<file path="src/rtl/vga_game_pkg.sv">
// Shared definitions for the VGA block game: screen geometry, scheduler
// state encoding and the move-direction type.
package vga_game_pkg;

  // 800x600 active area (40 MHz pixel clock timing); vga_ctrl uses these too.
  localparam int unsigned H_ACTIVE = 800;
  localparam int unsigned V_ACTIVE = 600;

  typedef enum logic [1:0] {
    S_IDLE,
    S_LOAD,
    S_WAIT_FRAME,
    S_STEP
  } sched_state_t;

  // bit0 = +x, bit1 = +y; both set is a diagonal move.
  typedef logic [1:0] dir_t;

endpackage

</file>
<file path="src/rtl/cmd_fifo.sv">
// Small synchronous FIFO with simultaneous push/pop and registered
// full/empty flags. Read data is show-ahead (head entry always visible).
// A push into a full FIFO is accepted only when a pop happens in the same cycle.
module cmd_fifo #(
  parameter int unsigned WIDTH = 2,
  parameter int unsigned DEPTH = 4
) (
  input  logic             clk,
  input  logic             rst_n,
  input  logic             push,
  input  logic [WIDTH-1:0] wdata,
  input  logic             pop,
  output logic [WIDTH-1:0] rdata,
  output logic             full,
  output logic             empty
);

  localparam int unsigned AW = $clog2(DEPTH);
  localparam int unsigned CW = AW + 1;

  logic [WIDTH-1:0] mem_q [DEPTH];
  logic [AW-1:0]    wr_ptr_q, wr_ptr_d;
  logic [AW-1:0]    rd_ptr_q, rd_ptr_d;
  logic [CW-1:0]    count_q, count_d;
  logic             full_q, full_d;
  logic             empty_q, empty_d;
  logic             do_push, do_pop;

  // Accept/consume decisions and next-state pointers/flags.
  always_comb begin
    do_pop   = pop && !empty_q;
    do_push  = push && (!full_q || do_pop);
    wr_ptr_d = do_push ? wr_ptr_q + AW'(1) : wr_ptr_q;
    rd_ptr_d = do_pop  ? rd_ptr_q + AW'(1) : rd_ptr_q;
    count_d  = count_q + CW'(do_push) - CW'(do_pop);
    full_d   = (count_d == CW'(DEPTH));
    empty_d  = (count_d == '0);
  end

  // Pointer, count and flag registers.
  always_ff @(posedge clk or negedge rst_n) begin
    if (!rst_n) begin
      wr_ptr_q <= '0;
      rd_ptr_q <= '0;
      count_q  <= '0;
      full_q   <= 1'b0;
      empty_q  <= 1'b1;
    end else begin
      wr_ptr_q <= wr_ptr_d;
      rd_ptr_q <= rd_ptr_d;
      count_q  <= count_d;
      full_q   <= full_d;
      empty_q  <= empty_d;
    end
  end

  // Storage array; contents are don't-care until written, so no reset.
  always_ff @(posedge clk) begin
    if (do_push) mem_q[wr_ptr_q] <= wdata;
  end

  assign rdata = mem_q[rd_ptr_q];
  assign full  = full_q;
  assign empty = empty_q;

endmodule

</file>
<file path="src/rtl/move_cmd_sched.sv">
// Frame-synchronous block movement scheduler. Key pulses are queued as move
// commands and each is animated PIX_PER_FRAME pixels per frame until STEP
// pixels have elapsed. Owns the block position registers.
// Build option: MOVE_SCHED_CLAMP_EN saturates the position at the screen edge
// instead of wrapping it to 0.
module move_cmd_sched #(
  parameter int unsigned H_ACTIVE      = vga_game_pkg::H_ACTIVE,
  parameter int unsigned V_ACTIVE      = vga_game_pkg::V_ACTIVE,
  parameter int unsigned BLK_W         = 40,
  parameter int unsigned BLK_H         = 40,
  parameter int unsigned STEP          = 40,
  parameter int unsigned PIX_PER_FRAME = 4,
  parameter int unsigned INIT_X        = 380,
  parameter int unsigned INIT_Y        = 280,
  parameter int unsigned FIFO_DEPTH    = 4
) (
  input  logic       clk,
  input  logic       rst_n,
  input  logic       key_flag1,
  input  logic       key_flag2,
  input  logic       frame_start,
  output logic [9:0] blk_x,
  output logic [9:0] blk_y,
  output logic       moving,
  output logic       fifo_full,
  output logic [7:0] drop_cnt
);

  import vga_game_pkg::*;

  localparam int unsigned REM_W = $clog2(STEP + 1);
  localparam int unsigned X_MAX = H_ACTIVE - BLK_W;
  localparam int unsigned Y_MAX = V_ACTIVE - BLK_H;
`ifdef MOVE_SCHED_CLAMP_EN
  localparam logic [9:0] X_OVF = 10'(X_MAX);
  localparam logic [9:0] Y_OVF = 10'(Y_MAX);
`else
  localparam logic [9:0] X_OVF = '0;
  localparam logic [9:0] Y_OVF = '0;
`endif

  sched_state_t     state_q, state_d;
  dir_t             dir_q, dir_d;
  logic [REM_W-1:0] rem_q, rem_d;
  logic [9:0]       x_q, x_d;
  logic [9:0]       y_q, y_d;
  logic             moving_q, moving_d;
  logic [7:0]       drop_q, drop_d;
  logic [10:0]      nx, ny;
  logic             push, pop;
  dir_t             fifo_dout;
  logic             fifo_is_full, fifo_is_empty;

  assign push = key_flag1 || key_flag2;

  cmd_fifo #(
    .WIDTH (2),
    .DEPTH (FIFO_DEPTH)
  ) u_cmd_fifo (
    .clk   (clk),
    .rst_n (rst_n),
    .push  (push),
    .wdata ({key_flag2, key_flag1}),
    .pop   (pop),
    .rdata (fifo_dout),
    .full  (fifo_is_full),
    .empty (fifo_is_empty)
  );

  // Scheduler next-state, position stepping and drop accounting.
  always_comb begin
    state_d = state_q;
    dir_d   = dir_q;
    rem_d   = rem_q;
    x_d     = x_q;
    y_d     = y_q;
    drop_d  = drop_q;
    pop     = 1'b0;
    // 11-bit sums so a step past 1023 cannot alias back into range.
    nx      = {1'b0, x_q} + 11'(PIX_PER_FRAME);
    ny      = {1'b0, y_q} + 11'(PIX_PER_FRAME);

    unique case (state_q)
      S_IDLE: begin
        if (!fifo_is_empty) begin
          pop     = 1'b1;
          dir_d   = fifo_dout;
          rem_d   = REM_W'(STEP);
          state_d = S_LOAD;
        end
      end
      S_LOAD: state_d = S_WAIT_FRAME;
      S_WAIT_FRAME: begin
        if (frame_start) state_d = S_STEP;
      end
      S_STEP: begin
        if (dir_q[0]) x_d = (nx > 11'(X_MAX)) ? X_OVF : nx[9:0];
        if (dir_q[1]) y_d = (ny > 11'(Y_MAX)) ? Y_OVF : ny[9:0];
        rem_d   = rem_q - REM_W'(PIX_PER_FRAME);
        state_d = (rem_q == REM_W'(PIX_PER_FRAME)) ? S_IDLE : S_WAIT_FRAME;
      end
      default: state_d = S_IDLE;
    endcase

    if (push && fifo_is_full && !pop && (drop_q != 8'hFF)) drop_d = drop_q + 8'd1;

    moving_d = (state_d != S_IDLE);
  end

  // Scheduler state and registered outputs.
  always_ff @(posedge clk or negedge rst_n) begin
    if (!rst_n) begin
      state_q  <= S_IDLE;
      dir_q    <= '0;
      rem_q    <= '0;
      x_q      <= 10'(INIT_X);
      y_q      <= 10'(INIT_Y);
      moving_q <= 1'b0;
      drop_q   <= '0;
    end else begin
      state_q  <= state_d;
      dir_q    <= dir_d;
      rem_q    <= rem_d;
      x_q      <= x_d;
      y_q      <= y_d;
      moving_q <= moving_d;
      drop_q   <= drop_d;
    end
  end

  assign blk_x     = x_q;
  assign blk_y     = y_q;
  assign moving    = moving_q;
  assign fifo_full = fifo_is_full;
  assign drop_cnt  = drop_q;

endmodule

</file>
<file path="config.mk">
export PLATFORM = ihp-sg13g2
export DESIGN_NAME = move_cmd_sched
export DESIGN_NICKNAME = d
export VERILOG_FILES = /design/src/rtl/vga_game_pkg.sv /design/src/rtl/cmd_fifo.sv /design/src/rtl/move_cmd_sched.sv
export SDC_FILE = /design/constraint.sdc
export NUM_CORES = 1
export LEC_CHECK = 0
export BUFFER_PORTS_ARGS = -buffer_cell sg13g2_buf_2
export CAP_MARGIN = 5
export CELL_PAD_IN_SITES_DETAIL_PLACEMENT = 0
export CELL_PAD_IN_SITES_GLOBAL_PLACEMENT = 2
export CORE_MARGIN = 20
export CORE_UTILIZATION = 35
export DETAILED_ROUTE_END_ITERATION = 12
export GPL_ROUTABILITY_DRIVEN = 0
export HOLD_SLACK_MARGIN = 0.06
export PLACE_DENSITY = 0.79
export SLEW_MARGIN = 20
export SYNTH_ARGS = -nofsm -noshare
export SYNTH_HDL_FRONTEND = slang
export SYNTH_HIERARCHICAL = 1
export SYNTH_SLANG_ARGS = --single-unit
</file>
<file path="constraint.sdc">
create_clock -name clk -period 1.3 [get_ports clk]
set_input_delay 0.065 -clock clk [delete_from_list [all_inputs] [get_ports clk]]
set_output_delay 0.065 -clock clk [all_outputs]
set_load 0.05 [all_outputs]
</file>
<file path="ihp-sg13g2_excerpts/config.mk">
# From ihp-sg13g2/config.mk (excerpt)
# The design's config.mk overrides what is set with ?=.
export DONT_USE_CELLS += \
sg13g2_lgcp_1 \
sg13g2_sighold \
sg13g2_slgcp_1 \
sg13g2_dfrbp_2
export CORE_MARGIN ?= 17.5
export PLACE_DENSITY ?= 0.65
export MIN_ROUTING_LAYER    ?= Metal2
export MAX_ROUTING_LAYER    ?= Metal5
</file>
<file path="ihp-sg13g2_excerpts/tech.lef">
# From ihp-sg13g2/lef/sg13g2_tech.lef (excerpt)
LAYER Metal2
  TYPE ROUTING ;
  DIRECTION VERTICAL ;
  PITCH 0.48 ;
  WIDTH 0.20 ;
END Metal2
LAYER Metal3
  TYPE ROUTING ;
  DIRECTION HORIZONTAL ;
  PITCH 0.42 ;
  WIDTH 0.20 ;
END Metal3
LAYER Metal4
  TYPE ROUTING ;
  DIRECTION VERTICAL ;
  PITCH 0.48 ;
  WIDTH 0.20 ;
END Metal4
LAYER Metal5
  TYPE ROUTING ;
  DIRECTION HORIZONTAL ;
  PITCH 0.42 ;
  WIDTH 0.20 ;
END Metal5
# From ihp-sg13g2/lef/sg13g2_stdcell.lef (excerpt)
SITE CoreSite
  CLASS CORE ;
  SIZE 0.48 BY 3.78 ;
END CoreSite
</file>
<file path="ihp-sg13g2_excerpts/setRC.tcl">
# From ihp-sg13g2/setRC.tcl (excerpt)
# Resistance in kohm and capacitance in pF, per um of wire. Final timing uses extracted values instead.
set_layer_rc -layer Metal2 -resistance 2.53519E-03 -capacitance 1.69121E-04
set_layer_rc -layer Metal3 -resistance 1.54329E-03 -capacitance 1.82832E-04
set_layer_rc -layer Metal4 -resistance 6.31424E-04 -capacitance 1.66454E-04
set_layer_rc -layer Metal5 -resistance 6.84051E-04 -capacitance 8.57431E-05
set_wire_rc -signal -resistance 2.07259E-03 -capacitance 1.73072E-04
set_wire_rc -clock -resistance 2.48603E-03 -capacitance 1.44812E-04
</file>
<file path="ihp-sg13g2_excerpts/cells.lib">
/* Parts of the Liberty data used for synthesis and timing (excerpt, values as in the source). It
   holds, for a selection of cell families, the type with the most total area after synthesis of the
   first run. Some cells of the worst setup path after synthesis of the first run are included.
   Delay tables are given for some arcs of that path, cut to the rows and columns near its slews and
   loads. Where several tables fit an arc's edges, the slowest sets its delay; tables that set no
   delay on this path are left out. Everything else is left out. */
/* ihp-sg13g2/lib/sg13g2_stdcell_typ_1p20V_25C.lib */
library (sg13g2_stdcell_typ_1p20V_25C) {
  delay_model : table_lookup;
  capacitive_load_unit (1,pf);
  leakage_power_unit : "1pW";
  time_unit : "1ns";
  voltage_unit : "1V";
  nom_temperature : 25;
  nom_voltage : 1.2;
  operating_conditions (sg13g2_stdcell_typ_1p20V_25C) {
    process : 1;
    temperature : 25;
    voltage : 1.2;
  }
  lu_table_template (TIMING_DELAY_7x7ds1) {
    variable_1 : input_net_transition;
    variable_2 : total_output_net_capacitance;
  }
  cell (sg13g2_a21oi_1) {
    area : 9.072;
    cell_leakage_power : 114.477;
    pin (Y) {
      direction : "output";
      function : "!((A1*A2)+B1)";
      max_capacitance : 0.3;
    }
    pin (A1) {
      direction : "input";
      capacitance : 0.00301392;
    }
    pin (A2) {
      direction : "input";
      capacitance : 0.00304949;
    }
    pin (B1) {
      direction : "input";
      capacitance : 0.00287829;
    }
  }
  cell (sg13g2_a21oi_2) {
    area : 14.5152;
    pin (Y) {
      direction : "output";
      function : "!((A1*A2)+B1)";
      max_capacitance : 0.6;
      timing () {
        related_pin : "A2";
        timing_sense : negative_unate;
        timing_type : combinational;
        cell_rise (TIMING_DELAY_7x7ds1) {
          index_1 ("0.0186, 0.0966, 0.174");
          index_2 ("0.001, 0.0468");
          values ( \
            "0.0509954, 0.185723", \
            "0.0785486, 0.218856", \
            "0.0945351, 0.246691" \
          );
        }
      }
    }
    pin (A1) {
      direction : "input";
      capacitance : 0.00581304;
    }
    pin (A2) {
      direction : "input";
      capacitance : 0.00608028;
    }
    pin (B1) {
      direction : "input";
      capacitance : 0.00564011;
    }
  }
  cell (sg13g2_and3_1) {
    area : 12.7008;
    pin (X) {
      direction : "output";
      function : "(A*B*C)";
      max_capacitance : 0.3;
      timing () {
        related_pin : "C";
        timing_sense : positive_unate;
        timing_type : combinational;
        cell_rise (TIMING_DELAY_7x7ds1) {
          index_1 ("0.0966, 0.174");
          index_2 ("0.001, 0.0234, 0.039");
          values ( \
            "0.132, 0.208011, 0.252019", \
            "0.152779, 0.230248, 0.274508" \
          );
        }
      }
    }
    pin (A) {
      direction : "input";
      capacitance : 0.00253572;
    }
    pin (B) {
      direction : "input";
      capacitance : 0.00251441;
    }
    pin (C) {
      direction : "input";
      capacitance : 0.00252248;
    }
  }
  cell (sg13g2_dfrbpq_1) {
    area : 48.9888;
    cell_leakage_power : 510.516;
    pin (Q) {
      direction : "output";
      function : "IQ";
      max_capacitance : 0.3;
    }
    pin (CLK) {
      direction : "input";
      capacitance : 0.00276968;
    }
    pin (D) {
      direction : "input";
      capacitance : 0.00141962;
    }
    pin (RESET_B) {
      direction : "input";
      capacitance : 0.00508666;
    }
    ff (IQ,IQN) {
      clear : "RESET_B'";
      clocked_on : "CLK";
      next_state : "D";
    }
  }
  cell (sg13g2_mux2_1) {
    area : 18.144;
    cell_leakage_power : 246.339;
    pin (X) {
      direction : "output";
      function : "(!S*A0)+(S*A1)";
      max_capacitance : 0.3;
      timing () {
        related_pin : "S";
        timing_sense : negative_unate;
        timing_type : combinational;
        when : "(A0 * !A1)";
        cell_fall (TIMING_DELAY_7x7ds1) {
          index_1 ("0.0186, 0.0966");
          index_2 ("0.001, 0.0234");
          values ( \
            "0.138607, 0.204684", \
            "0.171992, 0.237997" \
          );
        }
      }
    }
    pin (A0) {
      direction : "input";
      capacitance : 0.00278055;
    }
    pin (A1) {
      direction : "input";
      capacitance : 0.00288461;
    }
    pin (S) {
      direction : "input";
      capacitance : 0.00505031;
    }
  }
  cell (sg13g2_nand2_2) {
    area : 10.8864;
    pin (Y) {
      direction : "output";
      function : "!(A*B)";
      max_capacitance : 0.6;
      timing () {
        related_pin : "A";
        timing_sense : negative_unate;
        timing_type : combinational;
        cell_fall (TIMING_DELAY_7x7ds1) {
          index_1 ("0.174, 0.3294");
          index_2 ("0.001, 0.0468, 0.078");
          values ( \
            "0.0604594, 0.205843, 0.277278", \
            "0.0763355, 0.262417, 0.345925" \
          );
        }
      }
    }
    pin (A) {
      direction : "input";
      capacitance : 0.00559162;
    }
    pin (B) {
      direction : "input";
      capacitance : 0.00571313;
    }
  }
  cell (sg13g2_nor2_1) {
    area : 7.2576;
    cell_leakage_power : 82.9235;
    pin (Y) {
      direction : "output";
      function : "!(A+B)";
      max_capacitance : 0.3;
    }
    pin (A) {
      direction : "input";
      capacitance : 0.00304068;
    }
    pin (B) {
      direction : "input";
      capacitance : 0.00291906;
    }
  }
  cell (sg13g2_o21ai_1) {
    area : 9.072;
    cell_leakage_power : 126.64;
    pin (Y) {
      direction : "output";
      function : "!((A1+A2)*B1)";
      max_capacitance : 0.3;
    }
    pin (A1) {
      direction : "input";
      capacitance : 0.00337155;
    }
    pin (A2) {
      direction : "input";
      capacitance : 0.0033406;
    }
    pin (B1) {
      direction : "input";
      capacitance : 0.00320963;
    }
  }
}
</file>
The excerpt's cells in the synthesized netlist of the first run

Instances and area:

| cell             | number | total area (sq um) |
|---|---|---|
| dfrbpq_1         | 50     | 2449.4 |
| mux2_1           | 14     | 254.0 |
| o21ai_1          | 27     | 244.9 |
| a21oi_1          | 19     | 172.4 |
| nor2_1           | 18     | 130.6 |
| and3_1           | 5      | 63.5 |
| a21oi_2          | 1      | 14.5 |
| nand2_2          | 1      | 10.9 |
| other types (25) | 116    | 1144.6 |
| total            | 251    | 4484.9 |

Slew, load and delay along the worst setup path after synthesis of the first run

No wires, ideal clock.

Kind: reg-to-reg
Clock arrival at the launching flip-flop: 0.0000 ns

Arcs:

| cell     | arc    | edge in and out | slew at the input (ns) | load capacitance (pF) | arc delay (ns) |
|---|---|---|---|---|---|
| dfrbpq_1 | CLK->Q | rise->rise      | 0.0000                 | 0.0120                | 0.1792 |
| inv_1    | A->Y   | rise->fall      | 0.0593                 | 0.0120                | 0.0624 |
| nor3_1   | C->Y   | fall->rise      | 0.0495                 | 0.0220                | 0.2549 |
| nand2_2  | A->Y   | rise->fall      | 0.3071                 | 0.0306                | 0.1904 |
| a21oi_2  | A2->Y  | fall->rise      | 0.1489                 | 0.0200                | 0.1509 |
| and3_1   | C->X   | rise->rise      | 0.1174                 | 0.0102                | 0.1689 |
| mux2_1   | S->X   | rise->fall      | 0.0604                 | 0.0014                | 0.1578 |

Data arrival time: 1.1646 ns
Data required time: 1.1784 ns
Setup slack: 0.0138 ns

==> results of run 1 <==
[sequential cells by signal, indices dropped and copies added (netlist names)]
register             cells
u_cmd_fifo/wr_ptr_q      2
u_cmd_fifo/rd_ptr_q      2
dir_q                    2
u_cmd_fifo/mem_q         8
blk_y                    8
blk_x                    8
rem_q                    4
state_q                  2
u_cmd_fifo/full          1
u_cmd_fifo/empty         1
moving                   1
u_cmd_fifo/count_q       3
drop_cnt                 8
[tightest hold or removal path, delay by kind of cell, from the launching register on]
family	cells	cell delay (ns)
DFF	1	0.20
AOI/OAI and AO/OA	2	0.08
[cell usage in the layout, fill, tap and decap left out, drive strengths merged, types with 9 or more instances in the layout]
master / synthesis / routed
a21oi: 20 / 20
buf: 9 / 57
dfrbpq: 50 / 50
inv: 16 / 22
mux2: 15 / 15
nand2: 16 / 16
nand3: 9 / 9
nor2: 19 / 19
o21ai: 27 / 27
[area by class of cell]
class,count,area (um2),share of cell area
Tie cell,12,87.1,0.0170
Clock inverter,6,32.7,0.00637
Multi-Input combinational cell,174,1860,0.363
Inverter,16,92.5,0.0180
Timing Repair Buffer,52,474,0.0923
Clock buffer,9,131,0.0255
Sequential cell,50,2450,0.478
[routing by layer]
layer,wire (um),vias up,GRT usage
Metal1,-,1036,-
Metal2,4180,828,0.116
Metal3,3220,32,0.0676
Metal4,151,0,0
Metal5,0,-,0
[metrics by stage]
stage	instance area (um2)	setup WS (ns)	hold WS (ns)
global route	5130	0.00329	0.325
detailed placement	4900	0.115	0.294
CTS	5110	0.0912	0.0642
floorplan	4560	0.0138	0.162
global placement	4900	0.147	0.289
finish	5130	0.102	0.306
[cell usage after synthesis, drive strengths merged (2+ instances only)]
| master | n | area (um2) |
|---|---|---|
| dfrbpq | 50 | 2450 |
| o21ai | 27 | 245 |
| a21oi | 20 | 187 |
| nor2 | 19 | 142 |
| inv | 16 | 92.5 |
| nand2 | 16 | 120 |
| mux2 | 15 | 274 |
| buf | 9 | 65.3 |
| nand3 | 9 | 81.6 |
| and2 | 8 | 72.6 |
| nor3 | 8 | 72.6 |
| a22oi | 7 | 75.9 |
| xnor2 | 6 | 87.1 |
| a21o | 5 | 63.5 |
| and3 | 5 | 63.5 |
| nand2b | 4 | 36.3 |
| nand3b | 4 | 50.8 |
| nor2b | 4 | 36.3 |
| nor4 | 4 | 43.5 |
| or2 | 4 | 36.3 |
| xor2 | 3 | 43.5 |
| and4 | 2 | 30.8 |
| mux4 | 2 | 76.2 |
[path summary, 6_finish.rpt]
kind / start / to / slack, ns / depth (start not counted)
setup reg to reg: state_q[0]$_DFF_PN0_ / drop_cnt[6]$_DFFE_PN0P_ / 0.10 / 6
hold / removal: drop_cnt[3]$_DFFE_PN0P_ / drop_cnt[3]$_DFFE_PN0P_ / 0.31 / 2
max in group asynchronous: rst_n / rem_q[5]$_DFFE_PN0P_ / 0.52 / 4
setup / recovery: state_q[0]$_DFF_PN0_ / drop_cnt[6]$_DFFE_PN0P_ / 0.10 / 6
min in group asynchronous: rst_n / drop_cnt[0]$_DFFE_PN0P_ / 0.41 / 2
hold reg to reg: drop_cnt[3]$_DFFE_PN0P_ / drop_cnt[3]$_DFFE_PN0P_ / 0.31 / 2
[cells by family after synthesis]
logic type,after synthesis,share of synthesized area
AND/OR/NAND/NOR,88,0.178
AO/OA/AOI/OAI,60,0.131
flip-flops,50,0.546
buffers and inverters,25,0.0352
multiplexers,17,0.0781
XOR/XNOR,9,0.0291
other,2,0.00324
[report_power, final]
group | switching (mW) | internal (mW)
clock network | 0.344 | 0.269
logic | 0.929 | 0.675
registers | 0.377 | 2.86
total | 1.65 | 3.81
[what timing repair did]
action,in CTS,in global routing
resized for setup,0,0
hold endpoints to repair,5,4
hold buffers,3,1
==> flow_metrics.tcl, run 1 <==
set metrics [dict create \
    period_share 0.921 \
    crit_buf_inv 1 \
    postRouteAntennaNets 0 \
    cts_tree "done" \
    drc_errors 0 \
    fin_skew_ns 0.00481 \
    finalSetupViolations 0 \
    critPathCaptureType "flop" \
    nFillCells 782 \
    hold_viol 0 \
    clk_path_buf_depth 2 \
    insertedDiodeCount 0 \
    min_path_type "reg2reg" \
    clock-sinks 50 \
    drive_gt1_frac 0.150 \
    worstPathArrival_ns 1.31 \
    required_ns 1.41 \
    numCtsBuffers 9 \
    cts_setup_buffers 0 \
    synth.distinct_cells 33 \
    synth_area_per_cell_um2 17.9 \
    area_growth_syn_to_layout_pct 14.4 \
    critPathLaunchType "flop" \
    portBuffers 30 \
    status "finished, final reports clean" \
    start_util 0.363 \
    placed_cells 300 \
    slowest_delay_ns 0.25 \
    critPathSlowestCell "dfrbpq_1" \
    routed_wl_um 7560 \
    tap-cell-count 0 \
    syn-instance-count 251 \
    timing.slew.headroom 0.876 \
    rsz0062_at_grt "no" \
    synth_area_um2 4490 \
    htreeDepth 3 \
    path_cells "nor3_1, buf_1, nor2_1, and3_1, nand2_1, mux2_1" \
    cp_top_family "simple AND/OR/NAND/NOR gates" \
    yosysSeqAreaShare 0.546 \
    slew_violations 0 \
    drv_fanout 0 \
    grt_start_max_net_pins 9 \
    crit_fanout 8 \
    insertion_delay_ns 0.23 \
    max-cap-violations 0 \
    ys.flop_type "dfrbpq_1" \
    worst_pin_slew_ns 0.312 \
    coreArea_um2 12400 \
    dr.pass1.iters 4 \
    grt_pass1_vias 1902 \
    crit_type "reg2reg" \
    die_y_um 153 \
    setup-tns-final_ns 0 \
    fmax_mhz 835 \
    irDropWorstVdd_mv 6.11 \
    grt_overflow 0 \
    num_vias 1896 \
    antenna_found_initial 0 \
    final_cells 319 \
    ios 35 \
    cts_root_buffer "buf_4" \
    finalNetCount 320 \
    rows 29 \
    yosys_register_bits 50 \
    die_w_um 153 \
    p_total_mw 5.46 \
    drt-initial-drc-count 82 \
    clkTransAtPathRegs_ns 0.05 \
    wl_per_cell_um 23.7 \
    dp_hpwl_um 5680 \
    grt_first_pass_wirelength_um 12000 \
    ys_warn_count 4 \
    min_period_ns 1.20 \
    power.leakage_nw 472 \
    vias_per_cell 5.94 \
    finalCoreUtilization 0.415 \
    dieArea_um2 23500 \
    grt.total_usage 0.0444 \
    p_per_area_nw_per_um2 1060 \
]
Power figures use the tool's default switching activity.
==> run 2: changes to the inputs <==
PLACE_DENSITY = 0.76   (was 0.79)
clock period = 1.37 ns   (was 1.3 ns; I/O delays follow)
==> run 2 against run 1 <==
Net effect:
- cell count shrank 1.3%
- global-route usage rose by 0.11 points
- first-iteration DRC count decreased by 28%
- flip-flop and latch count did not move
- design area shrank 0.67%
- core utilization decreased by 0.28 points
- worst hold slack better by 0.014 ns
- via count down 2.0%
- clock power shrank 5.7%
- critical path depth up 1
- worst setup slack improved by 0.072 ns
- highest routed layer unchanged
==> flow_metrics.tcl, run 2 (same netlist as run 1, synthesis figures left out) <==
set metrics [dict create \
    period_share 0.873 \
    grt.total_usage 0.0455 \
    grt_pass1_vias 1941 \
    crit_fanout 5 \
    worst_pin_slew_ns 0.308 \
    clk_path_buf_depth 2 \
    crit_type "reg2reg" \
    drc_errors 0 \
    drive_gt1_frac 0.143 \
    die_y_um 153 \
    min_path_type "reg2reg" \
    p_per_area_nw_per_um2 1010 \
    layout_commonest_cell "dfrbpq_1" \
    num_vias 1858 \
    power.leakage_nw 469 \
    rows 29 \
    wl_metal2_um 4440 \
    layout_common_cells "50 x dfrbpq_1, 30 x buf_2, 27 x o21ai_1" \
    finalCoreUtilization 0.412 \
    insertion_delay_ns 0.23 \
    numCtsBuffers 9 \
    dp_hpwl_um 5630 \
    dieArea_um2 23500 \
    crit_buf_inv 2 \
    ios 35 \
    worstPathArrival_ns 1.32 \
    die_w_um 153 \
    slowest_delay_ns 0.22 \
    vias_per_cell 5.90 \
    postRouteAntennaNets 0 \
    cts_tree "done" \
    routed_wl_um 7600 \
    cts_root_buffer "buf_4" \
    fin_skew_ns 0.00378 \
    finalSetupViolations 0 \
    max-cap-violations 0 \
    grt_first_pass_wirelength_um 12200 \
    slew_violations 0 \
    path_cells "inv_1, nor3_1, buf_1, nor2_1, and3_1, nand2_1, mux2_1" \
    finalNetCount 316 \
    htreeDepth 3 \
    grt_start_max_net_pins 9 \
    fmax_mhz 836 \
    design_area_um2 5090 \
    clock-sinks 50 \
    wl_per_cell_um 24.1 \
    wl_metal3_um 3110 \
    critPathLaunchType "flop" \
    grt_overflow 0 \
    coreArea_um2 12400 \
    critPathCaptureType "flop" \
    irDropWorstVdd_mv 8.36 \
    drv_fanout 0 \
    start_util 0.363 \
    clkTransAtPathRegs_ns 0.05 \
    required_ns 1.49 \
    tap-cell-count 0 \
    drt-initial-drc-count 59 \
    rsz0062_at_grt "no" \
    portBuffers 30 \
    antenna_found_initial 0 \
    area_growth_syn_to_layout_pct 13.6 \
    dr.pass1.iters 4 \
    insertedDiodeCount 0 \
    status "finished, final reports clean" \
    timing.slew.headroom 0.877 \
    cp_top_family "simple AND/OR/NAND/NOR gates" \
    hold_viol 0 \
    critPathSlowestCell "and3_1" \
    setup-tns-final_ns 0 \
    dpl_cell_area_um2 4870 \
    placed_cells 296 \
    final_cells 315 \
    dr_wl_metal4_um 49 \
    min_period_ns 1.20 \
]
-- run 2: cell types whose count changed in the layout (fill, tap and decap cells not counted) --
cell   previous run  this run
buf_1            15        14
buf_2            33        30
-- run 2: final timing paths --
kind | from | endpoint | slack (ns) | cells after the start
setup / recovery | u_cmd_fifo/empty$_DFF_PN1_ | drop_cnt[6]$_DFFE_PN0P_ | 0.17 | 7
hold / removal | u_cmd_fifo/rd_ptr_q[1]$_DFFE_PN0P_ | u_cmd_fifo/rd_ptr_q[1]$_DFFE_PN0P_ | 0.32 | 1
setup reg to reg | u_cmd_fifo/empty$_DFF_PN1_ | drop_cnt[6]$_DFFE_PN0P_ | 0.17 | 7
hold reg to reg | u_cmd_fifo/rd_ptr_q[1]$_DFFE_PN0P_ | u_cmd_fifo/rd_ptr_q[1]$_DFFE_PN0P_ | 0.32 | 1
max in group asynchronous | rst_n | blk_y[9]$_DFFE_PN0P_ | 0.65 | 3
min in group asynchronous | rst_n | state_q[1]$_DFF_PN0_ | 0.42 | 2
-- run 2: cell type report --
| cell class | instances | area, um2 |
|---|---|---|
| clock buffers | 9 | 131 |
| multi-input cells | 174 | 1860 |
| tie cells | 12 | 87.1 |
| fillers | 804 | 7270 |
| repair buffers | 48 | 439 |
| inverters | 16 | 92.5 |
| flip-flops and latches | 50 | 2450 |
| clock inverters | 6 | 32.7 |
-- run 2: stage by stage --
stage          setup WS (ns)  hold WS (ns)  total power, mW
4_1_cts                0.168        0.0635             5.22
3_3_place_gp           0.211         0.292             4.63
6_report               0.174         0.320             5.16
5_1_grt               0.0519         0.332             5.44
2_1_floorplan         0.0838         0.166             4.19
3_5_place_dp           0.190         0.285             4.63
-- run 2: power breakdown --
part | switching [mW] | internal, mW
Clock | 0.323 | 0.255
Combinational | 0.880 | 0.637
Sequential | 0.350 | 2.72
Total | 1.55 | 3.61
-- run 2: per-layer routing --
metal | GRT usage | part of all wire
Metal2 | 0.120 | 0.58
Metal3 | 0.0686 | 0.41
Metal4 | 0 | 0.0064
Metal5 | 0 | 0
-- run 2: repair_timing --
item / in CTS / in global routing
resized for setup: 0 / 0
setup buffers: 0 / 0
hold endpoints to repair: 2 / 5
endpoints found under the setup margin: 0 / 0
hold buffers: 2 / 2
==> run 3: changes to the inputs <==
GPL_TIMING_DRIVEN = 0   (was not set)
==> run 3 against run 2 <==
Net effect:
- sequential share of layout area down 0.74 points
- worst hold slack lost 0.13 ns
- via count is 2.2% higher
- clock power increased by 0.9%
- non-clock buffer count rose by 11
- register-to-register slack barely moved
- routed wire length shrank 1.1%
- sequential power about the same
- fmax about the same
- critical path depth decreased by 1
- combinational power about the same
- highest routed layer unchanged
==> flow_metrics.tcl, run 3 (same netlist as run 1, synthesis figures left out) <==
set metrics [dict create \
    design_area_um2 5170 \
    required_ns 1.49 \
    insertion_delay_ns 0.23 \
    drc_errors 0 \
    setup-tns-final_ns 0 \
    crit_fanout 6 \
    rsz0062_at_grt "no" \
    hold_viol 0 \
    ios 35 \
    num_vias 1898 \
    critPathCaptureType "flop" \
    grt_pass1_vias 1959 \
    cts_tree "done" \
    dp_hpwl_um 5470 \
    grt_first_pass_wirelength_um 12000 \
    rows 29 \
    htreeDepth 3 \
    crit_type "reg2reg" \
    grt.total_usage 0.0450 \
    worstPathArrival_ns 1.31 \
    final_cells 326 \
    period_share 0.873 \
    worst_pin_slew_ns 0.257 \
    layout_commonest_cell "dfrbpq_1" \
    timing.slew.headroom 0.897 \
    coreArea_um2 12400 \
    die_w_um 153 \
    dpl_cell_area_um2 4900 \
    antenna_found_initial 0 \
    area_growth_syn_to_layout_pct 15.4 \
    worst_r2r_endpoint "u_cmd_fifo/mem_q[3][1]$_DFFE_PP_" \
    drive_gt1_frac 0.144 \
    fmax_mhz 836 \
    grt_start_max_net_pins 9 \
    portBuffers 30 \
    wl_per_cell_um 23.1 \
    worst_hold_slack_ns 0.194 \
    numCtsBuffers 9 \
    fin_skew_ns 0.00426 \
    p_total_mw 5.16 \
    grt_overflow 0 \
    path_cells "inv_1, nor3_2, nand2_2, a21oi_2, and3_1, mux2_1" \
    dieArea_um2 23500 \
    clk_path_buf_depth 2 \
    drv_fanout 0 \
    routed_wl_um 7520 \
    finalNetCount 327 \
    critPathSlowestCell "dfrbpq_1" \
    critPathLaunchType "flop" \
    clkTransAtPathRegs_ns 0.05 \
    postRouteAntennaNets 0 \
    r2r_slack_ns 0.17 \
    p_per_area_nw_per_um2 997 \
    vias_per_cell 5.82 \
    layout_common_cells "50 x dfrbpq_1, 31 x buf_2, 27 x o21ai_1" \
    finalSetupViolations 0 \
    power.leakage_nw 467 \
    tap-cell-count 0 \
    drt-initial-drc-count 73 \
    die_y_um 153 \
    start_util 0.363 \
    r2r_cells 6 \
    r2r_start "u_cmd_fifo/empty$_DFF_PN1_" \
    min_period_ns 1.20 \
    cts_root_buffer "buf_4" \
    max-cap-violations 0 \
    status "finished, final reports clean" \
    irDropWorstVdd_mv 9.37 \
    insertedDiodeCount 0 \
    dr.pass1.iters 4 \
    placed_cells 300 \
    slowest_delay_ns 0.21 \
    slew_violations 0 \
    clock-sinks 50 \
    min_path_type "in2async" \
]
==> run 3: cell count changes in the layout (fill, tap and decap cells not counted), sizes merged <==
| cell | change |
|---|---|
| buf | +12 |
| dlygate4sd3 | -1 |
==> run 3: how the worst max path moves through the flow <==
stage,endpoint,cells after the start,slack (ns),from
floorplan,u_cmd_fifo/mem_q[3][0]$_DFFE_PP_,6,0.08,u_cmd_fifo/empty$_DFF_PN1_
detailed placement,u_cmd_fifo/mem_q[3][0]$_DFFE_PP_,6,-0.15,u_cmd_fifo/empty$_DFF_PN1_
finish,u_cmd_fifo/mem_q[3][1]$_DFFE_PP_,6,0.17,u_cmd_fifo/empty$_DFF_PN1_
CTS,u_cmd_fifo/mem_q[2][1]$_DFFE_PP_,6,0.009,u_cmd_fifo/empty$_DFF_PN1_
global route,u_cmd_fifo/mem_q[1][0]$_DFFE_PP_,6,0.03,u_cmd_fifo/empty$_DFF_PN1_
global placement,u_cmd_fifo/mem_q[2][0]$_DFFE_PP_,6,-0.15,u_cmd_fifo/empty$_DFF_PN1_
==> run 3: per-layer routing <==
metal / wire length, um / GRT usage / vias up
Metal1: - / - / 1050
Metal5: 0 / 0 / -
Metal3: 3220 / 0.0720 / 20
Metal4: 89 / 0.000390 / 0
Metal2: 4220 / 0.112 / 828
==> run 3: critical path, delay by kind of cell (launching register included) <==
kind	cells	cell delay, ns
AO/OA/AOI/OAI	1	0.16
buffers and inverters	1	0.09
flip-flops	1	0.21
multiplexers	1	0.16
AND/OR/NAND/NOR	3	0.46
==> run 3: timing repair <==
action,CTS,global route
pin swaps,0,3
setup endpoints to repair,11,10
endpoints found under the hold margin,6,0
gates resized for setup,1,0
hold buffers,3,0
setup buffers,0,8
gates cloned,0,0
==> run 3: area by class of cell <==
cell class	instances	area, um2
Fill cell	789	7190
Timing Repair Buffer	50	446
Clock buffer	9	131
Multi-Input combinational cell	174	1870
Clock inverter	6	32.7
Tie cell	12	87.1
Inverter	16	92.5
Sequential cell	50	2450
Buffer	9	65.3
==> run 3: power breakdown <==
part           internal (mW)  total, mW  switching (mW)
clock network          0.256      0.584           0.328
logic                  0.641       1.51           0.871
registers               2.72       3.07           0.350
==> run 3: through the flow <==
step,setup slack (ns),utilization
after floorplan,0.0838,-
after global placement,-0.146,0.391
after detailed placement,-0.151,0.396
after CTS,0.00892,0.414
after global routing,0.0300,0.418
final,0.174,0.418
